File: src/rtl/cdu_read_counter_if.sv
// Bundle of the CDU phase strobes, resolver requests and the AGC count handshake
// seen by cdu_read_counter; the counter sits on the master side.
interface cdu_read_counter_if #(
   parameter int WIDTH  = 16,
   parameter int PEND_W = 4
) ();
   logic              ISSI2H;
   logic              ISSI3H;
   logic              PS25KH;
   logic              CCDUZ;
   logic              inc_req;
   logic              dec_req;
   logic              agc_ack;
   logic              cnt_plus;
   logic              cnt_minus;
   logic [WIDTH-1:0]  angle;
   logic [PEND_W-1:0] pend;
   logic              overflow;

   modport master (
      input  ISSI2H, ISSI3H, PS25KH, CCDUZ, inc_req, dec_req, agc_ack,
      output cnt_plus, cnt_minus, angle, pend, overflow
   );

   modport slave (
      output ISSI2H, ISSI3H, PS25KH, CCDUZ, inc_req, dec_req, agc_ack,
      input  cnt_plus, cnt_minus, angle, pend, overflow
   );
endinterface

File: src/rtl/cdu_read_counter.sv
// Resolver angle counter fed by CDU phase strobes; forwards each count to the AGC
// as a plus/minus request with acknowledge, keeping a saturating signed backlog.
module cdu_read_counter #(
   parameter int WIDTH  = 16,
   parameter int PEND_W = 4
) (
   input  logic                clk,
   input  logic                rst_n,
   cdu_read_counter_if.master  bus
);

   typedef enum logic [1:0] {IDLE, DRV_P, DRV_M} state_e;

   localparam logic signed [PEND_W+1:0] POS_LIM = (PEND_W+2)'((1 << (PEND_W-1)) - 1);
   localparam logic signed [PEND_W+1:0] NEG_LIM = -POS_LIM;

   state_e                     state_q, state_d;
   logic                       req_p_q, req_p_d;
   logic                       req_m_q, req_m_d;
   logic [WIDTH-1:0]           angle_q, angle_d;
   logic signed [PEND_W-1:0]   pend_q, pend_d;
   logic                       overflow_q, overflow_d;
   logic                       cnt_plus_q, cnt_plus_d;
   logic                       cnt_minus_q, cnt_minus_d;

   logic signed [1:0]          delta;
   logic signed [1:0]          ackdir;
   logic signed [PEND_W+1:0]   pend_w, delta_w, ackdir_w, pend_sum;

   always_comb begin
      delta = 2'sb00;
      if (bus.ISSI3H) begin
         if (req_p_q)      delta = 2'sb01;
         else if (req_m_q) delta = 2'sb11;
      end

      // The ack direction is the one committed at issue, whatever pend has become since.
      ackdir = 2'sb00;
      if (bus.agc_ack && state_q == DRV_P)      ackdir = 2'sb01;
      else if (bus.agc_ack && state_q == DRV_M) ackdir = 2'sb11;

      pend_w   = pend_q;
      delta_w  = delta;
      ackdir_w = ackdir;
      pend_sum = pend_w + delta_w - ackdir_w;

      overflow_d = overflow_q;
      if (pend_sum > POS_LIM) begin
         pend_d     = POS_LIM[PEND_W-1:0];
         overflow_d = 1'b1;
      end else if (pend_sum < NEG_LIM) begin
         pend_d     = NEG_LIM[PEND_W-1:0];
         overflow_d = 1'b1;
      end else begin
         pend_d     = pend_sum[PEND_W-1:0];
      end

      angle_d = angle_q + WIDTH'(delta_w);

      req_p_d = req_p_q;
      req_m_d = req_m_q;
      if (bus.ISSI3H) begin
         req_p_d = 1'b0;
         req_m_d = 1'b0;
      end
      if (bus.ISSI2H) begin
         req_p_d = bus.inc_req & ~bus.dec_req;
         req_m_d = bus.dec_req & ~bus.inc_req;
      end

      state_d = state_q;
      case (state_q)
         IDLE: begin
            if (bus.PS25KH && !pend_q[PEND_W-1] && pend_q != '0) state_d = DRV_P;
            else if (bus.PS25KH && pend_q[PEND_W-1])             state_d = DRV_M;
         end
         DRV_P, DRV_M: begin
            if (bus.agc_ack) state_d = IDLE;
         end
         default: state_d = IDLE;
      endcase

      if (bus.CCDUZ) begin
         state_d    = IDLE;
         req_p_d    = 1'b0;
         req_m_d    = 1'b0;
         angle_d    = '0;
         pend_d     = '0;
         overflow_d = 1'b0;
      end

      cnt_plus_d  = (state_d == DRV_P);
      cnt_minus_d = (state_d == DRV_M);
   end

   always_ff @(posedge clk or negedge rst_n) begin
      if (!rst_n) begin
         state_q     <= IDLE;
         req_p_q     <= 1'b0;
         req_m_q     <= 1'b0;
         angle_q     <= '0;
         pend_q      <= '0;
         overflow_q  <= 1'b0;
         cnt_plus_q  <= 1'b0;
         cnt_minus_q <= 1'b0;
      end else begin
         state_q     <= state_d;
         req_p_q     <= req_p_d;
         req_m_q     <= req_m_d;
         angle_q     <= angle_d;
         pend_q      <= pend_d;
         overflow_q  <= overflow_d;
         cnt_plus_q  <= cnt_plus_d;
         cnt_minus_q <= cnt_minus_d;
      end
   end

   assign bus.cnt_plus  = cnt_plus_q;
   assign bus.cnt_minus = cnt_minus_q;
   assign bus.angle     = angle_q;
   assign bus.pend      = pend_q;
   assign bus.overflow  = overflow_q;

endmodule
File: src/flat_wrapper.sv
// flat-port wrapper written by rule: the top's interface ports become plain ports
module cdu_read_counter_flat 
#(
   parameter int WIDTH  = 16,
   parameter int PEND_W = 4
)
  (clk, rst_n, bus_ISSI2H, bus_ISSI3H, bus_PS25KH, bus_CCDUZ, bus_inc_req, bus_dec_req, bus_agc_ack, bus_cnt_plus, bus_cnt_minus, bus_angle, bus_pend, bus_overflow);
  cdu_read_counter_if #(.WIDTH(WIDTH), .PEND_W(PEND_W)) bus_i ();
  input  logic clk;
  input  logic rst_n;
  input wire logic [$bits(bus_i.ISSI2H)-1:0] bus_ISSI2H;
  input wire logic [$bits(bus_i.ISSI3H)-1:0] bus_ISSI3H;
  input wire logic [$bits(bus_i.PS25KH)-1:0] bus_PS25KH;
  input wire logic [$bits(bus_i.CCDUZ)-1:0] bus_CCDUZ;
  input wire logic [$bits(bus_i.inc_req)-1:0] bus_inc_req;
  input wire logic [$bits(bus_i.dec_req)-1:0] bus_dec_req;
  input wire logic [$bits(bus_i.agc_ack)-1:0] bus_agc_ack;
  output wire logic [$bits(bus_i.cnt_plus)-1:0] bus_cnt_plus;
  output wire logic [$bits(bus_i.cnt_minus)-1:0] bus_cnt_minus;
  output wire logic [$bits(bus_i.angle)-1:0] bus_angle;
  output wire logic [$bits(bus_i.pend)-1:0] bus_pend;
  output wire logic [$bits(bus_i.overflow)-1:0] bus_overflow;
  assign bus_i.ISSI2H = bus_ISSI2H;
  assign bus_i.ISSI3H = bus_ISSI3H;
  assign bus_i.PS25KH = bus_PS25KH;
  assign bus_i.CCDUZ = bus_CCDUZ;
  assign bus_i.inc_req = bus_inc_req;
  assign bus_i.dec_req = bus_dec_req;
  assign bus_i.agc_ack = bus_agc_ack;
  assign bus_cnt_plus = bus_i.cnt_plus;
  assign bus_cnt_minus = bus_i.cnt_minus;
  assign bus_angle = bus_i.angle;
  assign bus_pend = bus_i.pend;
  assign bus_overflow = bus_i.overflow;
  cdu_read_counter #(.WIDTH(WIDTH), .PEND_W(PEND_W)) u_core (.clk(clk), .rst_n(rst_n), .bus(bus_i));
endmodule
File: config.mk
export PLATFORM = asap7
export DESIGN_NAME = cdu_read_counter_flat
export DESIGN_NICKNAME = d
export VERILOG_FILES = /design/src/rtl/cdu_read_counter_if.sv /design/src/rtl/cdu_read_counter.sv /design/src/flat_wrapper.sv
export SDC_FILE = /design/constraint.sdc
export NUM_CORES = 1
export LEC_CHECK = 0
export BUFFER_PORTS_ARGS = -buffer_cell BUFx2_ASAP7_75t_R
export CAP_MARGIN = 0
export CORE_MARGIN = 1
export CORE_UTILIZATION = 60
export CORNER = WC
export CTS_CLUSTER_SIZE = 30
export DETAILED_ROUTE_END_ITERATION = 8
export HOLD_SLACK_MARGIN = 15.0
export PLACE_DENSITY = 0.92
export REMOVE_ABC_BUFFERS = 1
export SYNTH_ARGS = -nofsm -noshare
export SYNTH_HDL_FRONTEND = slang
export SYNTH_SLANG_ARGS = --single-unit
File: constraint.sdc
# times in ps, capacitances in fF
create_clock -name clk -period 1765 [get_ports clk]
set_input_delay 441.25 -clock clk [delete_from_list [all_inputs] [get_ports clk]]
set_output_delay 441.25 -clock clk [all_outputs]
set_load 0.5 [all_outputs]
=== Word-level counts from Yosys, hierarchy flattened ===
Index checks and enable logic that the tools add are counted.

* $lt $le $gt $ge: 2
* Reductions and logical operators: 11
* Bitwise logic cells: 4
* Muxes and demuxes: 22
* Add/subtract/negate cells: 3
* Equality and inequality tests: 4

{| class="wikitable"
|+ Operators by type and width
! kind !! count
|-
| $mux W2 || 9
|-
| $add A16 B16 Y16 || 1
|-
| $mux W16 || 1
|-
| $mux W4 || 3
|-
| $mux W1 || 8
|-
| $gt A6 B4 Y1 const B || 1
|-
| $lt A6 B4 Y1 const B || 1
|-
| $reduce_bool A3 Y1 || 2
|-
| $sub A5 B2 Y6 || 1
|-
| $add A4 B2 Y5 || 1
|-
| $logic_and A1 B1 Y1 || 5
|-
| $eq A2 B1 Y1 const B || 2
|-
| $eq A2 B2 Y1 const B || 2
|-
| $pmux W2 S2 || 1
|-
| $reduce_bool A4 Y1 || 1
|-
| $and A1 B1 Y1 || 2
|-
| $logic_not A2 Y1 || 1
|-
| $not A1 Y1 || 2
|-
| $reduce_or A2 Y1 || 1
|-
| $logic_not A1 Y1 || 1
|}

* Flip-flop bits (word level): 27

=== Logic depth before layout (Yosys ltp) ===
Gate-level depths: netlist of the first run.

* Depth after elaboration: 9
* Mapped depth: 13

=== Worst setup path before layout of the first run ===
No wires, ideal clock.

* Path type: input to register
* Start point: in bus_ISSI3H
* End point: reg u_core.pend_q[2], in the netlist u_core.bus.pend[2]
* Buffers on the path: 1
* Slack: 698.1 ps
* Arrival: 1032.9 ps
* Library setup time: 34.1 ps
* Stages on the path: 12
* Cell sequence: AND2x4 > NAND2x2 > INVx3 > BUFx4f > FAx1 > FAx1 > FAx1 > XNOR2x2 > XNOR2x2 > XNOR2x2 > OA31x2 > OA21x2

* Longest elaborated chain between the ends: 7
* Elaborated cells between the ends (all ways): 8
* Classes of those cells: 2 x add/sub; 2 x order compare; 4 x mux

{| class="wikitable"
|+ RTL lines
! what !! RTL line !! text
|-
| start, declared || flat_wrapper.sv:12 || <nowiki>input wire logic [$bits(bus_i.ISSI3H)-1:0] bus_ISSI3H;</nowiki>
|-
| $mux W2 (*) || cdu_read_counter.sv:32 || <nowiki>if (bus.ISSI3H) begin</nowiki>
|-
| $add A4 B2 Y5 (*) || cdu_read_counter.sv:45 || <nowiki>pend_sum = pend_w + delta_w - ackdir_w;</nowiki>
|-
| $sub A5 B2 Y6 (*) || cdu_read_counter.sv:45 ||
|-
| $lt A6 B4 Y1 || cdu_read_counter.sv:51 || <nowiki>end else if (pend_sum < NEG_LIM) begin</nowiki>
|-
| $mux W4 || cdu_read_counter.sv:51 ||
|-
| $mux W4 (*) || cdu_read_counter.sv:48 || <nowiki>if (pend_sum > POS_LIM) begin</nowiki>
|-
| $mux W4 (*) || cdu_read_counter.sv:83 || <nowiki>if (bus.CCDUZ) begin</nowiki>
|-
| net u_core.pend_d[2] || cdu_read_counter.sv:21 || <nowiki>logic signed [PEND_W-1:0] pend_q, pend_d;</nowiki>
|-
| end signal, assigned || cdu_read_counter.sv:111 || <nowiki>pend_q <= pend_d;</nowiki>
|-
| end, declared || cdu_read_counter.sv:21 ||
|}

The timed path passes the listed nets; every way through them passes the cells marked *.
A chain may end at the register's enable or synchronous reset.

=== Final worst setup path of the first run ===
Ends and elaborated chain as after synthesis.

==> results of run 1 <==
-- power breakdown --
part / internal, mW / total [mW] / switching [mW]
clock: 0.00325 / 0.00724 / 0.00399
combinational: 0.0205 / 0.0378 / 0.0170
sequential: 0.0116 / 0.0138 / 0.00219
total: 0.0353 / 0.0589 / 0.0232
-- layout by cell type (no fill, tap or decap), types with 12 or more instances in the layout --
master,netlist,final
INVx1,33,33
DFFASRHQNx1,25,25
AND4x1,14,14
XNOR2x2,19,19
TIEHIx1,1,25
BUFx2,7,34
AND2x2,15,15
AND3x1,14,14
AO21x1,12,12
OR3x1,15,15
-- through the flow --
stage | hold WS (ps) | total power, mW
after floorplan | 104.6 | 0.04639
after CTS | 109.9 | 0.05915
after global placement | 108.2 | 0.05108
final | 109.0 | 0.05888
after global routing | 113.9 | 0.06146
after detailed placement | 112.2 | 0.05188
-- sequential cells by signal (all words and copies together) (netlist names) --
signal               count
u_core.bus.angle        16
u_core.bus.pend          4
u_core.state_q           2
u_core.bus.overflow      1
u_core.req_m_q           1
u_core.req_p_q           1
-- kinds of logic after synthesis --
group | share of synthesized area, %
other | 0.1336
DFF | 28.95
buffers and inverters | 10.02
adders and majority gates | 4.543
and+or+nand+nor | 28.24
xor gates and xnor gates | 10.33
AOI/OAI and AO/OA | 17.77
-- tightest hold or removal path, stage by stage (launching register included) --
cell and delay, ps:
DFFASRHQNx1 101, NAND2x1 18, AND3x1 26
-- metal layers --
layer,GRT usage [%],share of wire (%),vias up
M3,17.68,52,155
M4,1.490,9.3,26
M5,2.824,3.4,0
M2,18.95,35,1304
M1,-,-,907
M6,0,0,0
M7,0,0,-
-- synthesized netlist by cell type, types with 2 or more instances --
library cell  number  area [um2]
INVx1             33       1.443
DFFASRHQNx1       25       9.477
XNOR2x2           19       3.047
AND2x2            15       1.312
OR3x1             15       1.312
AND3x1            14       1.225
AND4x1            14       1.429
AO21x1            12       1.050
OAI21x1            9       1.050
AOI21x1            8      0.9331
NOR2x1             8      0.6998
BUFx2              7      0.5103
OR2x2              7      0.6124
FAx1               6       1.225
OA21x2             6      0.6124
OR4x1              6      0.6124
BUFx3              5      0.4374
NAND2x1            5      0.4374
NOR3x1             5      0.8019
OA211x2            4      0.4666
AO32x1             3      0.3499
BUFx4f             2      0.2333
BUFx6f             2      0.2916
INVx2              2      0.1166
INVx3              2      0.1458
MAJx2              2      0.2624
OA221x2            2      0.4666
OA31x2             2      0.4374
OR5x1              2      0.2333
-- path summary, 6_finish.rpt --
| path | start | endpoint | slack (ps) | cells past startpoint |
|---|---|---|---|---|
| min | u_core.bus.angle[0] | u_core.bus.angle[0] | 109 | 2 |
| max in group asynchronous | rst_n | u_core.bus.angle[6] | 1342 | 1 |
| max | bus_ISSI3H | u_core.bus.pend[2] | 625 | 12 |
| min reg2reg | u_core.bus.angle[0] | u_core.bus.angle[0] | 109 | 2 |
| max reg2reg | u_core.req_m_q | u_core.bus.pend[2] | 865 | 11 |
| min in group asynchronous | rst_n | u_core.bus.angle[5] | 381 | 1 |
-- final cells by class --
class	count	area share, %
multi-input combinational	173	54.51
sequential	25	25.92
timing repair buffer	31	6.180
inverter	38	4.944
tap	54	4.306
tie	25	2.990
clock buffer	4	1.156
==> qor.yml, run 1 <==
run_status:
  status: "finished, final reports clean"
timing:
  finalHoldViolCount: 0
  fin_ws_ps: 625.0
  post-route-period-util_pct: 64.59
  worstMarginPinSlew_ps: 226.1
  finalSetupTns_ps: 0
  fmax_mhz: 877.2
  setup_viol: 0
  drv_slew: 0
  relSlewSlack_pct: 29.35
  finalCriticalPeriod_ps: 1140
  fin_skew_ps: 8.699
  rsz0062_at_grt: "no"
detailed_routing:
  viasPerCell: 6.834
  wl_per_cell_um: 1.683
  wl_m2_um: 206
  antenna_left: 0
  routed_wl_um: 589
  num_vias: 2392
  dr.pass1.iters: 4
  dr.first_iter.drc_count: 61
  m4WireLength_um: 55
  m3WireLength_um: 306
  drc: 0
placed_design:
  dp_slack_ps: 541.7
  dp.cells: 346
  dp_hpwl_um: 448.5
  portBuffers: 31
  dpl-instance-area_um2: 36.14
  globalplace.congestion: 0.5252
cts:
  cts.hold.buffers_added: 0
  clk_pin_slew_ps: 68
  insertion_delay_ps: 77
  numCtsBuffers: 3
  cts.repair.resized: 0
  cts_tree: "built"
  cts_max_path_buffers: 2
  cts.sinks: 25
  cts_max_level: 1
  cts_setup_buffers: 0
  cts_root_buf: "BUFx2"
yosys:
  ys_seq_area_share_pct: 28.95
  ys_async_sr_fraction_pct: 100.0
  ys.flop_type: "DFFASRHQNx1"
  syn_inst: 253
  synth_seq_cells: 25
  synth_warnings: 1
  syn_area_per_cell_um2: 0.1294
  syn_area_um2: 32.73
  yosysUniqueCellTypes: 40
layout:
  final_util_pct: 68.30
  nets: 312
  seqCellArea_um2: 9.477
  syn2layout_area_growth_pct: 11.72
  drive_gt1_share_pct: 34.46
  fin_cells: 350
  fin_area_um2: 36.57
  nFillCells: 284
  multi_input_area_um2: 19.93
  diodes: 0
floorplan:
  ios: 32
  rows: 27
  die_x_um: 9.386
  die_area_um2: 88.10
  start_util_pct: 61.14
  core_um2: 53.54
  die_y_um: 9.386
setup_path:
  slowest_delay_ps: 130
  cp.required_ps: 1816
  crit_path_max_fanout: 22
  path_class: "in -> reg"
  cp_top_family: "adder cells"
  crit_buf_inv: 2
  crit_chain: "BUFx2, AND2x4, NAND2x2, INVx3, FAx1, FAx1, FAx1, XNOR2x2, XNOR2x2, XNOR2x2, OA31x2, OA21x2"
  slowest_stage: "FAx1"
  end_kind: "flip-flop"
  cp-start-kind: "primary input"
  arrival_ps: 1191
worst_hold_path:
  min_path_type: "reg -> reg"
grt:
  grt_overflow: 0
  track_usage_pct: 8.445
  grt_pass1_vias: 2188
  grt_max_degree: 26
  grt_pass1_wl_um: 967
pwr:
  vdd_drop_max_mv: 0.7325
  power.leakage_nw: 416.9
  powerDensity_nw_per_um2: 1610
run:
  maxCapViolCount: 0
Note: power is estimated with default switching activity, not from simulation.
==> run 2, diff against run 1 <==
--- a/config.mk
+++ b/config.mk
@@ -8,12 +8,12 @@
 export BUFFER_PORTS_ARGS = -buffer_cell BUFx2_ASAP7_75t_R
 export CAP_MARGIN = 0
 export CORE_MARGIN = 1
-export CORE_UTILIZATION = 60
+export CORE_UTILIZATION = 59
 export CORNER = WC
 export CTS_CLUSTER_SIZE = 30
 export DETAILED_ROUTE_END_ITERATION = 8
 export HOLD_SLACK_MARGIN = 15.0
-export PLACE_DENSITY = 0.92
+export PLACE_DENSITY = 0.9
 export REMOVE_ABC_BUFFERS = 1
 export SYNTH_ARGS = -nofsm -noshare
 export SYNTH_HDL_FRONTEND = slang
==> constraint.sdc (replaced) <==
# times in ps, capacitances in fF
create_clock -name clk -period 1060 [get_ports clk]
set_input_delay 265 -clock clk [delete_from_list [all_inputs] [get_ports clk]]
set_output_delay 265 -clock clk [all_outputs]
set_load 0.5 [all_outputs]
==> qor.yml, run 2 (synthesized netlist as in run 1, its figures left out) <==
run_status:
  status: "finished, final reports clean"
layout:
  diodes: 0
  syn2layout_area_growth_pct: 11.58
  nets: 313
  fin_cells: 351
  final_util_pct: 67.72
  drive_gt1_share_pct: 34.68
  layout_commonest_cell: "BUFx2"
  largest_register_ffs: 16
  fin_area_um2: 36.52
  final_cell_mix: "BUFx2, INVx1, DFFASRHQNx1, TIEHIx1, XNOR2x2"
detailed_routing:
  routed_wl_um: 609
  viasPerCell: 6.906
  num_vias: 2424
  m3WireLength_um: 320
  wl_per_cell_um: 1.735
  m4WireLength_um: 57
  drc: 0
  antenna_left: 0
  dr.first_iter.drc_count: 49
  wl_m2_um: 208
  dr.pass1.iters: 4
timing:
  finalHoldViolCount: 0
  worstMarginPinSlew_ps: 216.2
  setup_viol: 0
  finalSetupTns_ps: 0
  finalCriticalPeriod_ps: 878.6
  fmax_mhz: 1138
  relSlewSlack_pct: 32.45
  fin_ws_ps: 181.4
  fin_skew_ps: 8.301
  post-route-period-util_pct: 82.88
  drv_slew: 0
  rsz0062_at_grt: "no"
cts:
  cts_tree: "built"
  cts_max_level: 1
  cts.repair.resized: 0
  cts_max_path_buffers: 2
  cts.sinks: 25
  numCtsBuffers: 3
  cts_root_buf: "BUFx2"
  clk_pin_slew_ps: 74
  cts.hold.buffers_added: 0
  cts_setup_buffers: 0
  insertion_delay_ps: 78
pwr:
  seq_power_share_pct: 23.9
  powerDensity_nw_per_um2: 2628
  p_int_mw: 0.05606
  clkPwrFrac_pct: 10.5
  power_frac_comb_pct: 65.6
  p_sw_share_pct: 41.17
  power.leakage_nw: 415.5
  switchingPower_mw: 0.03952
  vdd_drop_max_mv: 1.276
setup_path:
  path_class: "in -> reg"
  crit_path_max_fanout: 21
  arrival_ps: 929
  reg2reg_from: "u_core.req_m_q"
  end_kind: "flip-flop"
  crit_start: "bus_ISSI3H"
  cp-start-kind: "primary input"
  cp.required_ps: 1110
placed_design:
  dp_hpwl_um: 471.3
  globalplace.congestion: 0.5393
  dp.cells: 347
  dp_slack_ps: 100.3
  dpl-instance-area_um2: 36.22
  portBuffers: 31
floorplan:
  die_x_um: 9.448
  ios: 32
  start_util_pct: 60.69
  core_um2: 53.93
  die_area_um2: 89.26
  rows: 27
  die_y_um: 9.448
worst_hold_path:
  hp-start: "u_core.bus.angle[0]"
  min_path_type: "reg -> reg"
run:
  maxCapViolCount: 0
grt:
  track_usage_pct: 8.592
  grt_overflow: 0
  grt_pass1_vias: 2269
  grt_max_degree: 26
  grt_pass1_wl_mm: 1.001
[run 2: changes by cell type in the layout (fill, tap and decap cells not counted)]
cell / before / now
INVx4: 0 / 1
BUFx2: 34 / 35
BUFx10: 1 / 0
[run 2: area by class of cell]
| class | instances | area, um2 |
|---|---|---|
| clock buffers | 3 | 0.2187 |
| clock inverters | 1 | 0.08748 |
| fillers | 274 | 17.41 |
| inverters | 38 | 1.808 |
| multi-input cells | 173 | 19.93 |
| flip-flops and latches | 25 | 9.477 |
| well taps | 54 | 1.575 |
| tie cells | 25 | 1.094 |
| repair buffers | 32 | 2.333 |
[run 2: per-layer routing]
layer / part of all wire (%) / GRT usage (%) / vias to the layer above
M1: - / - / 908
M2: 34 / 18.27 / 1323
M3: 53 / 18.83 / 163
M4: 9.4 / 1.526 / 30
M5: 3.8 / 2.852 / 0
M6: 0 / 0 / 0
M7: 0 / 0 / -
[run 2: stage by stage]
stage / hold slack, ps / power [mW]
after floorplan: 104.6 / 0.07701
after global placement: 110.2 / 0.08499
after detailed placement: 112.0 / 0.08611
after CTS: 111.2 / 0.09601
after global routing: 116.1 / 0.09948
final: 111.7 / 0.09600
[run 2: worst max-delay path, cell delays in order]
cell and delay [ps]:
BUFx2 35, AND2x4 45, NAND2x2 20, INVx3 54, FAx1 128, FAx1 83
FAx1 51, XNOR2x2 53, XNOR2x2 53, XNOR2x2 57, OA21x2 39, AO22x1 37
[run 2: worst paths after layout]
check	depth (start not counted)	slack, ps	endpoint
setup / recovery	12	181	u_core.bus.pend[1]
hold / removal	2	112	u_core.bus.angle[0]
setup reg to reg	11	247	u_core.bus.pend[1]
hold reg to reg	2	112	u_core.bus.angle[0]
max in group asynchronous	1	812	u_core.bus.angle[14]
min in group asynchronous	1	201	u_core.bus.angle[7]
[run 2: power by group through the flow]
stage | combinational (mW) | sequential [mW] | clock [mW]
2_1_floorplan | 0.0542 | 0.0228 | 0
3_3_place_gp | 0.0617 | 0.0233 | 0
3_5_place_dp | 0.0627 | 0.0234 | 0
4_1_cts | 0.0630 | 0.0229 | 0.0101
5_1_grt | 0.0656 | 0.0233 | 0.0106
6_report | 0.0630 | 0.0230 | 0.0101
==> run 3, diff against run 2 <==
==> constraint.sdc (replaced) <==
# times in ps, capacitances in fF
create_clock -name clk -period 920 [get_ports clk]
set_input_delay 230 -clock clk [delete_from_list [all_inputs] [get_ports clk]]
set_output_delay 230 -clock clk [all_outputs]
set_load 0.5 [all_outputs]
==> qor.yml, run 3 (synthesized netlist as in run 1, its figures left out) <==
layout:
  layout_commonest_cell: "BUFx2"
  final_cell_mix: "BUFx2, INVx1, DFFASRHQNx1, TIEHIx1, XNOR2x2"
  syn2layout_area_growth_pct: 12.21
  diodes: 0
  drive_gt1_share_pct: 35.33
  fin_area_um2: 36.73
  largest_register_ffs: 16
  nets: 316
setup_path:
  slowest_stage: "FAx1"
  crit_path_max_fanout: 9
  end_kind: "flip-flop"
  crit_start: "bus_ISSI3H"
  arrival_ps: 862
  cp.required_ps: 968
  slowest_delay_ps: 104
  path_class: "in -> reg"
  crit_buf_inv: 2
  worst-r2r-setup-slack_ps: 136
  crit_chain: "BUFx2, AND2x4, NAND2x2, INVx3, FAx1, FAx1, FAx1, XNOR2x2, XNOR2x2, XNOR2x2, OA21x2, AO22x1"
  worstReg2RegEnd: "u_core.bus.pend[1]"
  crit_cells: 12
  cp-start-kind: "primary input"
  reg2reg_from: "u_core.req_m_q"
  r2r_cells: 11
  crit_end: "u_core.bus.pend[1]"
  cp_top_family: "adder cells"
worst_hold_path:
  min_path_type: "reg -> reg"
detailed_routing:
  dr.pass1.iters: 3
  antenna_left: 0
  routed_wl_um: 589
  m4WireLength_um: 63
  drc: 0
  wl_per_cell_um: 1.664
  m3WireLength_um: 297
  viasPerCell: 6.918
  highest_layer: "M5"
  dr.first_iter.drc_count: 42
  wl_m2_um: 206
  num_vias: 2449
pwr:
  switchingPower_mw: 0.04428
  power.leakage_nw: 420.1
  p_sw_share_pct: 40.39
  seq_power_share_pct: 24.1
  clkPwrFrac_pct: 10.0
  vdd_drop_max_mv: 1.209
  powerDensity_nw_per_um2: 2985
  power_frac_comb_pct: 65.9
  p_int_mw: 0.06492
run_status:
  status: "finished, final reports clean"
timing:
  fin_skew_ps: 6.947
  worstMarginPinSlew_ps: 214.9
  fmax_mhz: 1229
  rsz0062_at_grt: "no"
  post-route-period-util_pct: 88.45
  setup_viol: 0
  finalSetupTns_ps: 0
  finalCriticalPeriod_ps: 813.8
  drv_slew: 0
  relSlewSlack_pct: 32.86
  finalHoldViolCount: 0
cts:
  cts.repair.resized: 0
  insertion_delay_ps: 74
  cts_setup_buffers: 0
  cts_root_buf: "BUFx2"
  cts.hold.buffers_added: 0
  clk_pin_slew_ps: 65
  numCtsBuffers: 3
  cts_max_path_buffers: 2
  cts_max_level: 1
  cts.sinks: 25
  cts_tree: "built"
floorplan:
  start_util_pct: 60.69
  core_um2: 53.93
  rows: 27
  die_x_um: 9.448
  die_area_um2: 89.26
  die_y_um: 9.448
  ios: 32
placed_design:
  dpl-instance-area_um2: 36.44
  globalplace.congestion: 0.5573
  portBuffers: 31
  dp_hpwl_um: 458.8
grt:
  grt_max_degree: 26
  track_usage_pct: 8.414
  grt_pass1_vias: 2256
  grt_overflow: 0
  grt_pass1_wl_um: 984
run:
  maxCapViolCount: 0
-- run 3: worst min-delay path by stage --
stage / startpoint / endpoint / slack [ps] / cells past startpoint
after floorplan: u_core.bus.angle[0] / u_core.bus.angle[0] / 105 / 2
after global placement: u_core.bus.angle[0] / u_core.bus.angle[0] / 108 / 2
after detailed placement: u_core.bus.angle[0] / u_core.bus.angle[0] / 110 / 2
after CTS: u_core.bus.angle[0] / u_core.bus.angle[0] / 109 / 2
after global routing: u_core.bus.angle[0] / u_core.bus.angle[0] / 114 / 2
final: u_core.bus.angle[0] / u_core.bus.angle[0] / 110 / 2
-- run 3: power groups by stage --
stage                     clock network, mW  registers [mW]  logic [mW]
final                                0.0110          0.0264      0.0722
after global routing                 0.0121          0.0267      0.0758
after CTS                            0.0112          0.0263      0.0724
after detailed placement                  0          0.0269      0.0721
after global placement                    0          0.0269      0.0710
after floorplan                           0          0.0263      0.0624
-- run 3: layer usage --
layer / up-vias / track usage [%]
M7: - / 0
M2: 1339 / 19.43
M3: 172 / 17.40
M4: 23 / 1.619
M6: 0 / 0
M1: 915 / -
M5: 0 / 2.320
-- run 3: through the flow --
stage / power (mW) / setup WS, ps / hold WS, ps / utilization, % / std cells
6_report: 0.1096 / 106.2 / 109.9 / 68.10 / 354
3_3_place_gp: 0.09788 / 38.46 / 108.4 / 67.56 / 350
2_1_floorplan: 0.08867 / 13.78 / 104.6 / - / 261
3_5_place_dp: 0.09901 / 21.50 / 110.2 / 67.56 / 350
5_1_grt: 0.1146 / 93.03 / 113.8 / 68.10 / 354
4_1_cts: 0.1100 / 107.9 / 108.7 / 68.10 / 354
-- run 3: final cells by class --
cell class | count | area (um2)
clock buffer | 4 | 0.2916
fill | 289 | 17.20
inverter | 38 | 1.808
multi-input combinational | 173 | 19.93
sequential | 25 | 9.477
tap | 54 | 1.575
tie | 25 | 1.094
timing repair buffer | 35 | 2.552
-- run 3: worst register-to-register path: cells and delay by family (launching register included) --
| kind | cells | stage delay, ps |
|---|---|---|
| xor+xnor | 3 | 163 |
| flops | 1 | 155 |
| fa+ha+maj | 3 | 239 |
| buf+inv | 2 | 71 |
| compound gates | 2 | 74 |
| simple gates | 1 | 57 |
